`src/rtl/comparison_sweeper.sv`:
```
// comparison_sweeper
//   Self-checking stimulus driver for a 4-bit comparison unit (eq / gt / le / max).
//   It drives every enabled (sel, b, a) vector onto the comparator input. After each
//   vector has settled, it samples the result and checks it against a golden model.
//   It accumulates the mismatch count and captures the first failing vector.
//
// Parameters
//   SETTLE   cycles each vector is held before cmp_in is sampled (>= 1)
//   OP_MASK  bit k set -> sweep op k (0 eq, 1 gt, 2 le, 3 max)
//
// Ports
//   clk         system clock, rising edge
//   rst         synchronous active-high reset
//   start       1-cycle pulse, starts a sweep from IDLE or DONE
//   sw_out      comparator input {sel[1:0], b[3:0], a[3:0]}
//   cmp_in      comparator result (9 bits)
//   busy        high while sweeping
//   done        high after a sweep, held until the next start or rst
//   pass        valid with done, 1 iff no mismatches
//   err_count   number of mismatching vectors
//   fail_valid  a first mismatch has been captured
//   fail_vec    sw_out value of the first mismatch
//   fail_got    cmp_in value of the first mismatch
module comparison_sweeper #(
   parameter int unsigned SETTLE  = 2,
   parameter logic [3:0]  OP_MASK = 4'b1111
) (
   input  logic        clk,
   input  logic        rst,
   input  logic        start,
   output logic [9:0]  sw_out,
   input  logic [8:0]  cmp_in,
   output logic        busy,
   output logic        done,
   output logic        pass,
   output logic [10:0] err_count,
   output logic        fail_valid,
   output logic [9:0]  fail_vec,
   output logic [8:0]  fail_got
);

   localparam int unsigned CNT_W = (SETTLE > 1) ? $clog2(SETTLE) : 1;

   typedef enum logic [1:0] {
      S_IDLE,
      S_DRIVE,
      S_CHECK,
      S_DONE
   } state_t;

   state_t             state;
   logic [CNT_W-1:0]   settle_cnt;

   logic [1:0]         cur_sel;
   logic [3:0]         cur_a;
   logic [3:0]         cur_b;
   logic               first_ok;
   logic [1:0]         first_sel;
   logic               next_ok;
   logic [1:0]         next_sel;
   logic [8:0]         expected;
   logic               mismatch;
   logic               last_vec;
   logic [9:0]         next_vec;

   assign cur_sel = sw_out[9:8];
   assign cur_b   = sw_out[7:4];
   assign cur_a   = sw_out[3:0];

   // Lowest enabled op: the first op a sweep visits.
   always_comb begin
      first_ok  = 1'b0;
      first_sel = 2'd0;
      for (int k = 3; k >= 0; k--) begin
         if (OP_MASK[k]) begin
            first_ok  = 1'b1;
            first_sel = 2'(k);
         end
      end
   end

   // Next enabled op above the current one, so masked ops are skipped.
   always_comb begin
      next_ok  = 1'b0;
      next_sel = 2'd0;
      for (int k = 3; k >= 0; k--) begin
         if (OP_MASK[k] && (k > int'(cur_sel))) begin
            next_ok  = 1'b1;
            next_sel = 2'(k);
         end
      end
   end

   // Golden comparator model. Unlisted bits are zero.
   always_comb begin
      expected = 9'd0;
      case (cur_sel)
         2'd0:    expected[0]   = (cur_a == cur_b);
         2'd1:    expected[0]   = (cur_a >  cur_b);
         2'd2:    expected[0]   = (cur_a <= cur_b);
         default: expected[3:0] = (cur_a > cur_b) ? cur_a : cur_b;
      endcase
   end

   assign mismatch = (cmp_in != expected);

   // a increments fastest, then b. Wrapping {b,a} moves to the next enabled op.
   assign last_vec = (sw_out[7:0] == 8'hFF) && !next_ok;
   assign next_vec = (sw_out[7:0] == 8'hFF) ? {next_sel, 8'h00}
                                            : {cur_sel, sw_out[7:0] + 8'd1};

   // Sweep FSM with registered outputs.
   always_ff @(posedge clk) begin
      if (rst) begin
         state      <= S_IDLE;
         settle_cnt <= '0;
         sw_out     <= '0;
         busy       <= 1'b0;
         done       <= 1'b0;
         pass       <= 1'b0;
         err_count  <= '0;
         fail_valid <= 1'b0;
         fail_vec   <= '0;
         fail_got   <= '0;
      end else begin
         case (state)
            S_IDLE, S_DONE: begin
               if (start) begin
                  settle_cnt <= '0;
                  err_count  <= '0;
                  fail_valid <= 1'b0;
                  fail_vec   <= '0;
                  fail_got   <= '0;
                  if (first_ok) begin
                     sw_out <= {first_sel, 8'h00};
                     busy   <= 1'b1;
                     done   <= 1'b0;
                     pass   <= 1'b0;
                     state  <= S_DRIVE;
                  end else begin
                     // Nothing to sweep: report an immediate clean pass.
                     sw_out <= '0;
                     busy   <= 1'b0;
                     done   <= 1'b1;
                     pass   <= 1'b1;
                     state  <= S_DONE;
                  end
               end
            end

            S_DRIVE: begin
               if (settle_cnt == CNT_W'(SETTLE - 1)) begin
                  settle_cnt <= '0;
                  state      <= S_CHECK;
               end else begin
                  settle_cnt <= settle_cnt + CNT_W'(1);
               end
            end

            S_CHECK: begin
               if (mismatch) begin
                  err_count <= err_count + 11'd1;
                  if (!fail_valid) begin
                     fail_valid <= 1'b1;
                     fail_vec   <= sw_out;
                     fail_got   <= cmp_in;
                  end
               end
               if (last_vec) begin
                  // sw_out keeps the last vector while DONE is held.
                  busy  <= 1'b0;
                  done  <= 1'b1;
                  pass  <= !mismatch && (err_count == 11'd0);
                  state <= S_DONE;
               end else begin
                  sw_out <= next_vec;
                  state  <= S_DRIVE;
               end
            end

            default: begin
               state <= S_IDLE;
            end
         endcase
      end
   end

endmodule

```
`config.mk`:
```
export PLATFORM = asap7
export DESIGN_NAME = comparison_sweeper
export DESIGN_NICKNAME = d
export VERILOG_FILES = /design/src/rtl/comparison_sweeper.sv
export SDC_FILE = /design/constraint.sdc
export NUM_CORES = 1
export LEC_CHECK = 0
export ABC_CLOCK_PERIOD_IN_PS = 417
export BUFFER_PORTS_ARGS = -buffer_cell BUFx4_ASAP7_75t_R
export CAP_MARGIN = 20
export CORE_UTILIZATION = 29
export CORNER = TC
export DETAILED_ROUTE_END_ITERATION = 10
export PLACE_DENSITY = 0.53
export SKIP_CTS_REPAIR_TIMING = 1
export SLEW_MARGIN = 20
export SYNTH_ARGS = -nofsm -noshare
export SYNTH_HDL_FRONTEND = slang
export SYNTH_SLANG_ARGS = --single-unit
```
`constraint.sdc`:
```
# times in ps, capacitances in fF
create_clock -name clk -period 417 [get_ports clk]
set_clock_uncertainty 15 [all_clocks]
set_input_delay 41.7 -clock clk [delete_from_list [all_inputs] [get_ports clk]]
set_output_delay 41.7 -clock clk [all_outputs]
set_load 2 [all_outputs]
```
=== Yosys cells after proc, flatten, opt, wreduce, memory -nomap -nowiden ===
Index checks and enable logic that the tools add are counted.
W data, S select, Z words.

* Flip-flop bits (word level): 47
* Input port bits: 12
* Output and inout bits: 44
* Word-level logic and storage cells: 91

* Add/sub/neg operators: 3
* $lt $le $gt $ge: 5
* Equal/unequal tests: 15
* Mux-type cells: 39
* Reduce and logical (&&, ||, !) cells: 18

{| class="wikitable"
|+ Operator list
! kind !! number
|-
| $mux W10 || 5
|-
| $pmux W10 S2 || 2
|-
| $mux W9 || 3
|-
| $mux W11 || 2
|-
| $pmux W11 S2 || 1
|-
| $pmux W9 S2 || 1
|-
| $ne A2 B2 Y1 const B || 7
|-
| $mux W2 || 6
|-
| $add A11 B1 Y11 const B || 1
|-
| $logic_not A11 Y1 || 1
|-
| $mux W1 || 10
|-
| $pmux W1 S2 || 5
|-
| $ne A9 B4 Y1 || 1
|-
| $reduce_and A3 Y1 || 3
|-
| $add A8 B1 Y8 const B || 1
|-
| $eq A8 B8 Y1 const B || 1
|-
| $reduce_and A4 Y1 || 2
|-
| $eq A2 B2 Y1 const B || 3
|-
| $pmux W2 S3 || 1
|-
| $eq A2 B1 Y1 const B || 2
|-
| $eq A4 B4 Y1 || 1
|-
| $gt A2 B2 Y1 const A || 2
|-
| $gt A4 B4 Y1 || 1
|-
| $le A4 B4 Y1 || 1
|-
| other kinds (12) || 17
|}

=== Longest topological paths before layout ===
Gate-level depths: netlist of run 1.

* Depth after elaboration: 8
* Mapped depth: 11
* Gate-level depth less buffers: 9

=== Worst setup path before layout of run 1 ===
Ideal clock, no wire load.

* Path type: reg-to-reg
* From: reg sw_out[8]
* To: reg fail_got[0]
* Library setup time: 20.3 ps
* Data arrival time: 371.9 ps
* Required time: 381.7 ps
* Setup slack: 9.8 ps
* Stages on the path, launching flop included: 12
* Clock period less this slack: 407.2 ps
* Path through: DFFHQNx1 OR2x2 BUFx6f AOI21x1 XOR2x2 OR4x1 AO21x1 OR3x1 OA21x2 AOI21x1 BUFx6f AO32x2

* Word-level cells in the longest chain between the ends: 6
* Elaborated cells on any way between the ends: 9
* Those cells by class: eq/ne (4); mux (2); reduce/logical (3)

{| class="wikitable"
|+ Ends and longest elaborated chain
! what !! RTL line !! RTL
|-
| start, declared || 31 || <nowiki>output logic [9:0] sw_out,</nowiki>
|-
| start signal, assigned || 135 || <nowiki>sw_out <= {first_sel, 8'h00};</nowiki>
|-
| start signal, assigned || 176 || <nowiki>sw_out <= next_vec;</nowiki>
|-
| $eq A2 B2 Y1, or another cell as far along || 97 || <nowiki>case (cur_sel)</nowiki>
|-
| $reduce_or A3 Y1 (no line) || -- ||
|-
| $mux W3 || 97 ||
|-
| $ne A9 B4 Y1 * || 105 || <nowiki>assign mismatch = (cmp_in != expected);</nowiki>
|-
| $ne A2 B2 Y1 (no line) * || -- ||
|-
| $reduce_and A4 Y1 (no line) * || -- ||
|-
| end signal, assigned || 166 || <nowiki>fail_got <= cmp_in;</nowiki>
|-
| end, declared || 39 || <nowiki>output logic [8:0] fail_got</nowiki>
|}

Every way passes the cells marked *; elsewhere a longest branch is shown, timed or not.
A chain may end at the register's enable or synchronous reset.

=== Worst setup path after layout of run 1 ===
* From: reg sw_out[4]
* To: reg fail_vec[9]

* Word-level cells in the longest chain between the ends: 6
* Elaborated cells on any way between the ends: 9
* Those cells by class: order compare (2); eq/ne (3); mux (3); reduce/logical (1)

{| class="wikitable"
|+ Ends and longest elaborated chain
! what !! RTL line !! RTL
|-
| $gt A4 B4 Y1 || 99, 101 ||
|-
| $mux W4 || 101 || <nowiki>default: expected[3:0] = (cur_a > cur_b) ? cur_a : cur_b;</nowiki>
|-
| $pmux W1 S3 or $mux W3 (tied branches) || 97 ||
|-
| $ne A9 B4 Y1 * || 105 ||
|-
| $ne A2 B2 Y1 (no line) * || -- ||
|-
| $reduce_and A4 Y1 (no line) * || -- ||
|-
| end signal, assigned || 165 || <nowiki>fail_vec <= sw_out;</nowiki>
|-
| end, declared || 38 || <nowiki>output logic [9:0] fail_vec,</nowiki>
|}

Marked as above.

==> flow_summary.ini, run 1 <==
[cells_and_area]
insertedDiodeCount = 0
final_nets = 365
final_cell_mix = BUFx4, INVx1, DFFHQNx1
drive_above_1_share = 0.424
mostFrequentLayoutCell = BUFx4
area_growth_pct = 27.2
final_area_um2 = 45.5
stdcell_count = 434

[routing]
first_iter_violations = 57
post_drt_wl_per_cell_um = 1.84
num_vias = 2732
drt-total-wl_um = 798
vias_per_cell = 6.29
drc = 0
drtPass1Iterations = 4
antenna_left = 0

[power_and_ir_drop]
p_int_mw = 0.219
power_density_mw_per_mm2 = 6390
pwr-share-comb = 0.157
pwr-share-seq = 0.491
ir_drop_mv = 2.96
clkPwrFrac = 0.352
switching_share = 0.246
power_switching_mw = 0.0716
power.leakage_nw = 48.6

[critical_path]
cp_num_buf_inv = 2
cp-end-kind = flip-flop
criticalPathCategory = flip-flop to flip-flop
path_cells = INVx2 -> AO22x1 -> OR3x1 -> AO32x1 -> XOR2x2 -> OR3x1 -> OA21x2 -> AOI21x1 -> BUFx4f -> AO32x2
required_ps = 448
path_max_fanout = 18
critPathTopFamily = compound AO/OA/AOI/OAI gates
critPathMostFrequentCell = OR3x1
critPathMaxStageDelay_ps = 75
cp-start-kind = flip-flop
crit_slowest_cell = DFFHQNx1
worstPathArrival_ps = 437

[synthesis]
synth_area_um2 = 35.8
yosys_warnings = 1
avgSynthCellArea_um2 = 0.127
ys_ff_latch = 47
synth_cells = 282
ys_types = 35
yosysSeqAreaShare = 0.383
syn_nets = 294

[floorplanning]
start_util = 0.299
die_w_um = 13.1
die_h_um = 13.1
pin_count = 56
core_um2 = 120
fp-row-count = 40
die_area_um2 = 172

[hold_path]
hp-class = input pin to flip-flop

[job]
cap_violations = 0

[placement]
pre_cts_slack_ps = 8.52
gp_congestion = 0.547
dp_cells = 421
dpl.hpwl_um = 626
portBuffers = 55
place_area_um2 = 43.8

[timing]
fin_tns_setup_ps = 0
fmax_ghz = 2.47
final-setup-viol-count = 0
slew_violations = 0
rsz0062_at_grt = no
fin_crit_ps = 406
relSlewSlack = 0.592
worst_slack_ps = 11.4
period_share = 0.973
worst_pin_slew_ps = 130
hold_viol_final = 0

[clocking]
clk_latency_ps = 59
cts.htree.levels = 2
cts_tree = done
cts.sinks = 47
cts_buffer_depth = 2
numCtsBuffers = 5
path_clk_slew_ps = 27
cts-root-buf = BUFx4

[global_routing]
grt_max_degree = 21
grt_use_total = 0.0581
grt_first_pass_wirelength_mm = 1.25
grt_overflow = 0
grt_pass1_vias = 2526

[run_status]
outcome = finished, final reports clean
==> state kept, by name, summed over array words and instances (netlist names) <==
signal,count
pass,1
fail_got,9
busy,1
sw_out,10
done,1
fail_vec,10
fail_valid,1
err_count,11
settle_cnt,1
state,2
==> layout make-up <==
class / instances / area [um2]
fill: 596 / 74.1
tap: 80 / 2.33
clock buffer: 8 / 1.22
timing repair buffer: 79 / 7.74
inverter: 55 / 2.54
multi-input combinational: 165 / 17.9
sequential: 47 / 13.7
==> cells by family after synthesis <==
logic type                 share of synthesized area
AOI/OAI and AO/OA                              0.248
xor gates and xnor gates                      0.0498
adders and majority gates                    0.00734
buffers and inverters                          0.115
DFF                                            0.383
and+or+nand+nor                                0.197
==> Yosys cell counts, drive strengths merged <==
cell type	instances	area share
INV	55	0.071
DFFHQN	47	0.38
AO32	23	0.079
NOR2	17	0.042
BUF	15	0.044
AO21	14	0.034
AND2	13	0.032
OA21	12	0.034
OR3	11	0.027
NAND2	9	0.022
AND3	8	0.020
XNOR2	8	0.036
OR4	7	0.020
AOI21	5	0.016
OR2	5	0.012
AND4	4	0.011
AO221	4	0.016
AO22	4	0.015
AOI211	4	0.020
OA211	4	0.013
OAI21	3	0.0098
XOR2	3	0.013
AND5	2	0.0065
MAJ	2	0.0073
AOI22	1	0.0041
NOR3	1	0.0045
OA31	1	0.0061
==> worst register-to-register path, delay by kind of cell (launching register included) <==
kind                   cells  stage delay (ps)
flip-flops                 1               75
AND/OR/NAND/NOR            2               71
XOR/XNOR                   1               27
buffers and inverters      2               47
AO/OA/AOI/OAI              5              157
==> stage by stage <==
stage	power, mW	util	hold WS (ps)
after floorplan	0.181	-	41.4
after global placement	0.193	0.367	44.1
after detailed placement	0.193	0.367	43.6
after CTS	0.292	0.377	-3.09
after global routing	0.299	0.380	0.150
final	0.291	0.380	3.39
==> path summary, 6_finish.rpt <==
| kind | from | to | slack (ps) | cells after the start |
|---|---|---|---|---|
| setup / recovery | sw_out[4] | fail_vec[9] | 11 | 10 |
| hold / removal | cmp_in[4] | fail_got[4] | 3 | 2 |
| setup reg to reg | sw_out[4] | fail_vec[9] | 11 | 10 |
| hold reg to reg | busy | busy | 43 | 1 |
==> power by group through the flow <==
stage / registers [mW] / logic (mW) / clock network, mW
after detailed placement: 0.149 / 0.0448 / 0
after global placement: 0.149 / 0.0449 / 0
final: 0.143 / 0.0456 / 0.102
after floorplan: 0.146 / 0.0349 / 0
after CTS: 0.143 / 0.0450 / 0.105
after global routing: 0.143 / 0.0480 / 0.108
==> layer usage <==
metal / vias up / GRT usage / wire (um)
M4: 35 / 0.0171 / 64
M2: 1464 / 0.133 / 319
M6: 0 / 0 / 0
M7: - / 0 / 0
M5: 0 / 0.0176 / 30
M3: 125 / 0.116 / 384
M1: 1108 / - / -
Power figures use the tool's default switching activity.
==> run 2, diff against run 1 <==
--- a/config.mk
+++ b/config.mk
@@ -8,6 +8,7 @@
 export ABC_CLOCK_PERIOD_IN_PS = 417
 export BUFFER_PORTS_ARGS = -buffer_cell BUFx4_ASAP7_75t_R
 export CAP_MARGIN = 20
+export CORE_ASPECT_RATIO = 2
 export CORE_UTILIZATION = 29
 export CORNER = TC
 export DETAILED_ROUTE_END_ITERATION = 10
==> run 2 against run 1 <==
Net effect:
- final cell count rose by 8.3%
- design area grew 1.9%
- combinational power is 6.1% higher
- via count about the same
- sequential power barely moved
- first-iteration DRC count decreased by 7.0%
- sequential share of layout area shrank 0.49 points
- sequential cell count unchanged
- routed wire length grew 8.1%
- critical path depth down 1
- critical path type unchanged
- critical endpoint is now err_count[8]
- largest power group unchanged
==> flow_summary.ini, run 2 (same netlist as run 1, synthesis figures left out) <==
[floorplanning]
core_um2 = 120
pin_count = 56
die_h_um = 17.7
die_area_um2 = 174
fp-row-count = 57
start_util = 0.299
die_w_um = 9.85

[timing]
fmax_ghz = 2.47
fin_crit_ps = 405
relSlewSlack = 0.788
period_share = 0.971
worst_pin_slew_ps = 67.7
hold_viol_final = 0
final-setup-viol-count = 0
slew_violations = 0
rsz0062_at_grt = no
fin_tns_setup_ps = 0

[placement]
portBuffers = 55
dpl.hpwl_um = 687
gp_congestion = 0.517

[global_routing]
grt_overflow = 0
grt_pass1_vias = 2761
grt_first_pass_wirelength_mm = 1.37
grt_max_degree = 21
grt_use_total = 0.0619

[power_and_ir_drop]
power_density_mw_per_mm2 = 5870
finalPower_mw = 0.272
clkPwrFrac = 0.301
switching_share = 0.266
p_int_mw = 0.199
pwr-share-seq = 0.521
pwr-share-comb = 0.178
power_switching_mw = 0.0724
power.leakage_nw = 48.0
ir_drop_mv = 1.58

[routing]
wl_m2_um = 277
first_iter_violations = 53
m3_length_um = 506
drtPass1Iterations = 4
antenna_left = 0
vias_per_cell = 5.82
post_drt_wl_per_cell_um = 1.84
dr_wl_m4_um = 47
drc = 0
num_vias = 2734
drt-total-wl_um = 863

[cells_and_area]
mostFrequentLayoutCell = BUFx4
largest_register_ffs = 11
final_nets = 367
insertedDiodeCount = 0
largest_register = err_count
area_growth_pct = 29.5
final_cell_mix = BUFx4, INVx1, DFFHQNx1
largestRegisters = err_count x11, fail_vec x10, sw_out x10
drive_above_1_share = 0.433

[critical_path]
cp-start-kind = flip-flop
crit_slowest_cell = DFFHQNx1
critPathMostFrequentCell = OA211x2
path_max_fanout = 15
critPathMaxStageDelay_ps = 73
startpoint = sw_out[7]
required_ps = 457
rr_startpoint = sw_out[7]
worst_r2r_endpoint = err_count[8]
ff2ff_setup_slack_ps = 12
path_cells = BUFx3 -> AOI21x1 -> XOR2x2 -> OR4x1 -> AO21x1 -> OR3x1 -> OA211x2 -> OA211x2 -> AO221x1
cp-end-kind = flip-flop
worstPathArrival_ps = 445
criticalPathCategory = flip-flop to flip-flop
worstRegToRegCells = 9

[hold_path]
hold_path_depth = 2
whs_endpoint = fail_got[3]
min_from = cmp_in[3]
hp-class = input pin to flip-flop

[clocking]
clk_latency_ps = 59
cts.htree.levels = 2
cts-root-buf = BUFx4
path_clk_slew_ps = 28
cts_buffer_depth = 2
numCtsBuffers = 5
cts_tree = done
cts.sinks = 47

[run_status]
outcome = finished, final reports clean

[job]
cap_violations = 0
run 2: changes by cell type in the layout (fill, tap and decap cells not counted):
cell and delta:
DFFHQNx1 -2, BUFx2 +3, BUFx6f +1, BUFx24 -1
BUFx3 -2, INVx3 +1, DFFHQNx2 +2
run 2: power by group through the flow:
stage	registers [mW]	clock network (mW)	logic, mW
floorplan	0.146	0	0.0349
global placement	0.148	0	0.0474
detailed placement	0.148	0	0.0474
CTS	0.142	0.0842	0.0475
global route	0.142	0.0873	0.0508
finish	0.142	0.0818	0.0484
run 2: worst max-delay path: cells and delay by family (launching register included):
family	cells	cell delay, ps
AO/OA/AOI/OAI	5	172
flip-flops	1	73
buffers and inverters	1	35
XOR/XNOR	1	29
AND/OR/NAND/NOR	2	73
run 2: how the worst max path moves through the flow:
stage,depth (start not counted),endpoint,slack (ps)
4_1_cts,9,err_count[8],11
3_5_place_dp,9,fail_got[2],13
5_1_grt,9,err_count[8],3
3_3_place_gp,9,fail_got[2],16
2_1_floorplan,11,fail_got[0],10
6_report,9,err_count[8],12
run 2: through the flow:
step / instance area [um2] / utilization / setup WS [ps] / hold slack (ps) / cells
floorplan: 35.8 / - / 9.82 / 41.4 / 282
global placement: 44.8 / 0.374 / 16.3 / 43.6 / 454
detailed placement: 44.8 / 0.374 / 12.6 / 43.7 / 454
CTS: 45.7 / 0.382 / 11.0 / -3.09 / 462
global route: 46.3 / 0.387 / 2.92 / 0.650 / 470
finish: 46.3 / 0.387 / 12.2 / 3.72 / 470
run 2: layout make-up:
cell class / instances / area, um2
clock inverter: 1 / 0.0729
fill: 628 / 73.4
inverter: 55 / 2.54
tap: 114 / 3.32
clock buffer: 7 / 0.831
sequential: 47 / 13.7
multi-input combinational: 165 / 17.9
timing repair buffer: 81 / 7.89
run 2: per-layer routing:
metal,GRT usage,part of all wire
M7,0,0
M6,0,0
M5,0.0241,0.037
M4,0.0174,0.054
M3,0.148,0.59
M2,0.106,0.32
==> run 3, diff against run 2 <==
--- a/config.mk
+++ b/config.mk
@@ -12,7 +12,6 @@
 export CORE_UTILIZATION = 29
 export CORNER = TC
 export DETAILED_ROUTE_END_ITERATION = 10
-export PLACE_DENSITY = 0.53
 export SKIP_CTS_REPAIR_TIMING = 1
 export SLEW_MARGIN = 20
 export SYNTH_ARGS = -nofsm -noshare
==> run 3 against run 2 <==
Net effect:
- worst setup slack worse by 3.8 ps
- sequential cell count unchanged
- register-to-register slack got worse by 4 ps
- clock-buffer cell count grew 1
- largest cell class unchanged
==> flow_summary.ini, run 3 (same netlist as run 1, synthesis figures left out) <==
[routing]
first_iter_violations = 40
antenna_left = 0
vias_per_cell = 5.83
drc = 0
num_vias = 2746
drtPass1Iterations = 3
drt-total-wl_um = 835
dr_wl_m4_um = 44
m3_length_um = 489
post_drt_wl_per_cell_um = 1.77
wl_m2_um = 267

[timing]
fin_crit_ps = 409
hold_ws_ps = 5.21
rsz0062_at_grt = yes
fmax_ghz = 2.45
slew_violations = 0
worst_pin_slew_ps = 66.8
relSlewSlack = 0.791
period_share = 0.980
fin_tns_setup_ps = 0
final-setup-viol-count = 0
hold_viol_final = 0

[floorplanning]
pin_count = 56
core_um2 = 120
die_area_um2 = 174
fp-row-count = 57
die_h_um = 17.7
die_w_um = 9.85
start_util = 0.299

[hold_path]
hold_path_depth = 2
whs_endpoint = fail_got[2]
min_from = cmp_in[2]
hp-class = input pin to flip-flop

[critical_path]
ff2ff_setup_slack_ps = 8
path_cells = XNOR2x1 -> NAND2x1 -> AO21x1 -> AO32x1 -> OR3x1 -> XOR2x2 -> OA211x2 -> BUFx6f -> AND2x2 -> AO21x1
cp-start-kind = flip-flop
rr_startpoint = sw_out[7]
required_ps = 450
crit_slowest_cell = DFFHQNx1
cp-end-kind = flip-flop
worstRegToRegCells = 10
worstPathArrival_ps = 441
critPathMaxStageDelay_ps = 74
worst_r2r_endpoint = err_count[0]
criticalPathCategory = flip-flop to flip-flop
path_max_fanout = 21
critPathMostFrequentCell = AO21x1

[clocking]
cts.sinks = 47
cts_tree = done
path_clk_slew_ps = 27
clk_latency_ps = 59
cts.htree.levels = 2
numCtsBuffers = 5
cts-root-buf = BUFx4
cts_buffer_depth = 2

[global_routing]
grt_overflow = 0
grt_first_pass_wirelength_mm = 1.29
grt_use_total = 0.0584
grt_max_degree = 22
grt_pass1_vias = 2658

[cells_and_area]
final_nets = 368
final_cell_mix = BUFx4, INVx1, DFFHQNx1
largest_register_ffs = 11
largest_register = err_count
area_growth_pct = 30.4
largestRegisters = err_count x11, fail_vec x10, sw_out x10
insertedDiodeCount = 0
mostFrequentLayoutCell = BUFx4
drive_above_1_share = 0.434
stdcell_count = 471

[power_and_ir_drop]
ir_drop_mv = 2.02
finalPower_mw = 0.285
power_density_mw_per_mm2 = 6100
power.leakage_nw = 48.7

[placement]
dpl.hpwl_um = 654
dp_cells = 449
portBuffers = 55
gp_congestion = 0.512

[job]
cap_violations = 0

[run_status]
outcome = finished, final reports clean
[run 3: cell types whose count changed in the layout (fill, tap and decap cells not counted), sizes merged]
cell and delta:
BUF +2, INV -1
[run 3: worst max-delay path by stage]
stage | start | to | slack (ps) | cells after the start
2_1_floorplan | sw_out[8] | fail_got[0] | 10 | 11
3_3_place_gp | sw_out[3] | err_count[0] | 6 | 10
3_5_place_dp | sw_out[3] | err_count[0] | 2 | 10
4_1_cts | sw_out[3] | err_count[0] | -0.2 | 10
5_1_grt | sw_out[7] | err_count[0] | -2 | 10
6_report | sw_out[7] | err_count[0] | 8 | 10
[run 3: per-stage QoR]
step,cell area (um2),util,worst slack (ps)
CTS,45.4,0.380,-0.166
global placement,44.3,0.370,5.53
global route,46.6,0.390,-1.51
detailed placement,44.3,0.370,2.22
floorplan,35.8,-,9.82
finish,46.6,0.390,8.39
[run 3: per-layer routing]
| layer | up-vias | GRT usage | part of all wire |
|---|---|---|---|
| M7 | - | 0 | 0 |
| M6 | 0 | 0 | 0 |
| M5 | 0 | 0.0236 | 0.040 |
| M4 | 33 | 0.0183 | 0.053 |
| M3 | 106 | 0.142 | 0.59 |
| M2 | 1491 | 0.0948 | 0.32 |
| M1 | 1116 | - | - |
[run 3: cell type report]
type	instances	area [um2]
multi-input combinational	165	17.9
clock buffer	8	1.12
tap	114	3.32
timing repair buffer	82	7.99
inverter	55	2.54
fill	615	73.0
sequential	47	13.7
[run 3: where the power goes]
part	internal [mW]	total, mW	leakage [nW]	switching (mW)
clock network	0.0518	0.0955	1.52	0.0436
logic	0.0232	0.0470	36.7	0.0238
registers	0.138	0.142	10.4	0.00365
total	0.213	0.285	48.7	0.0711
[run 3: worst max-delay path, delay by kind of cell (launching register included)]
family	cells	cell delay, ps
compound gates	4	125
xor+xnor	2	76
flops	1	74
simple gates	3	71
buf+inv	1	33
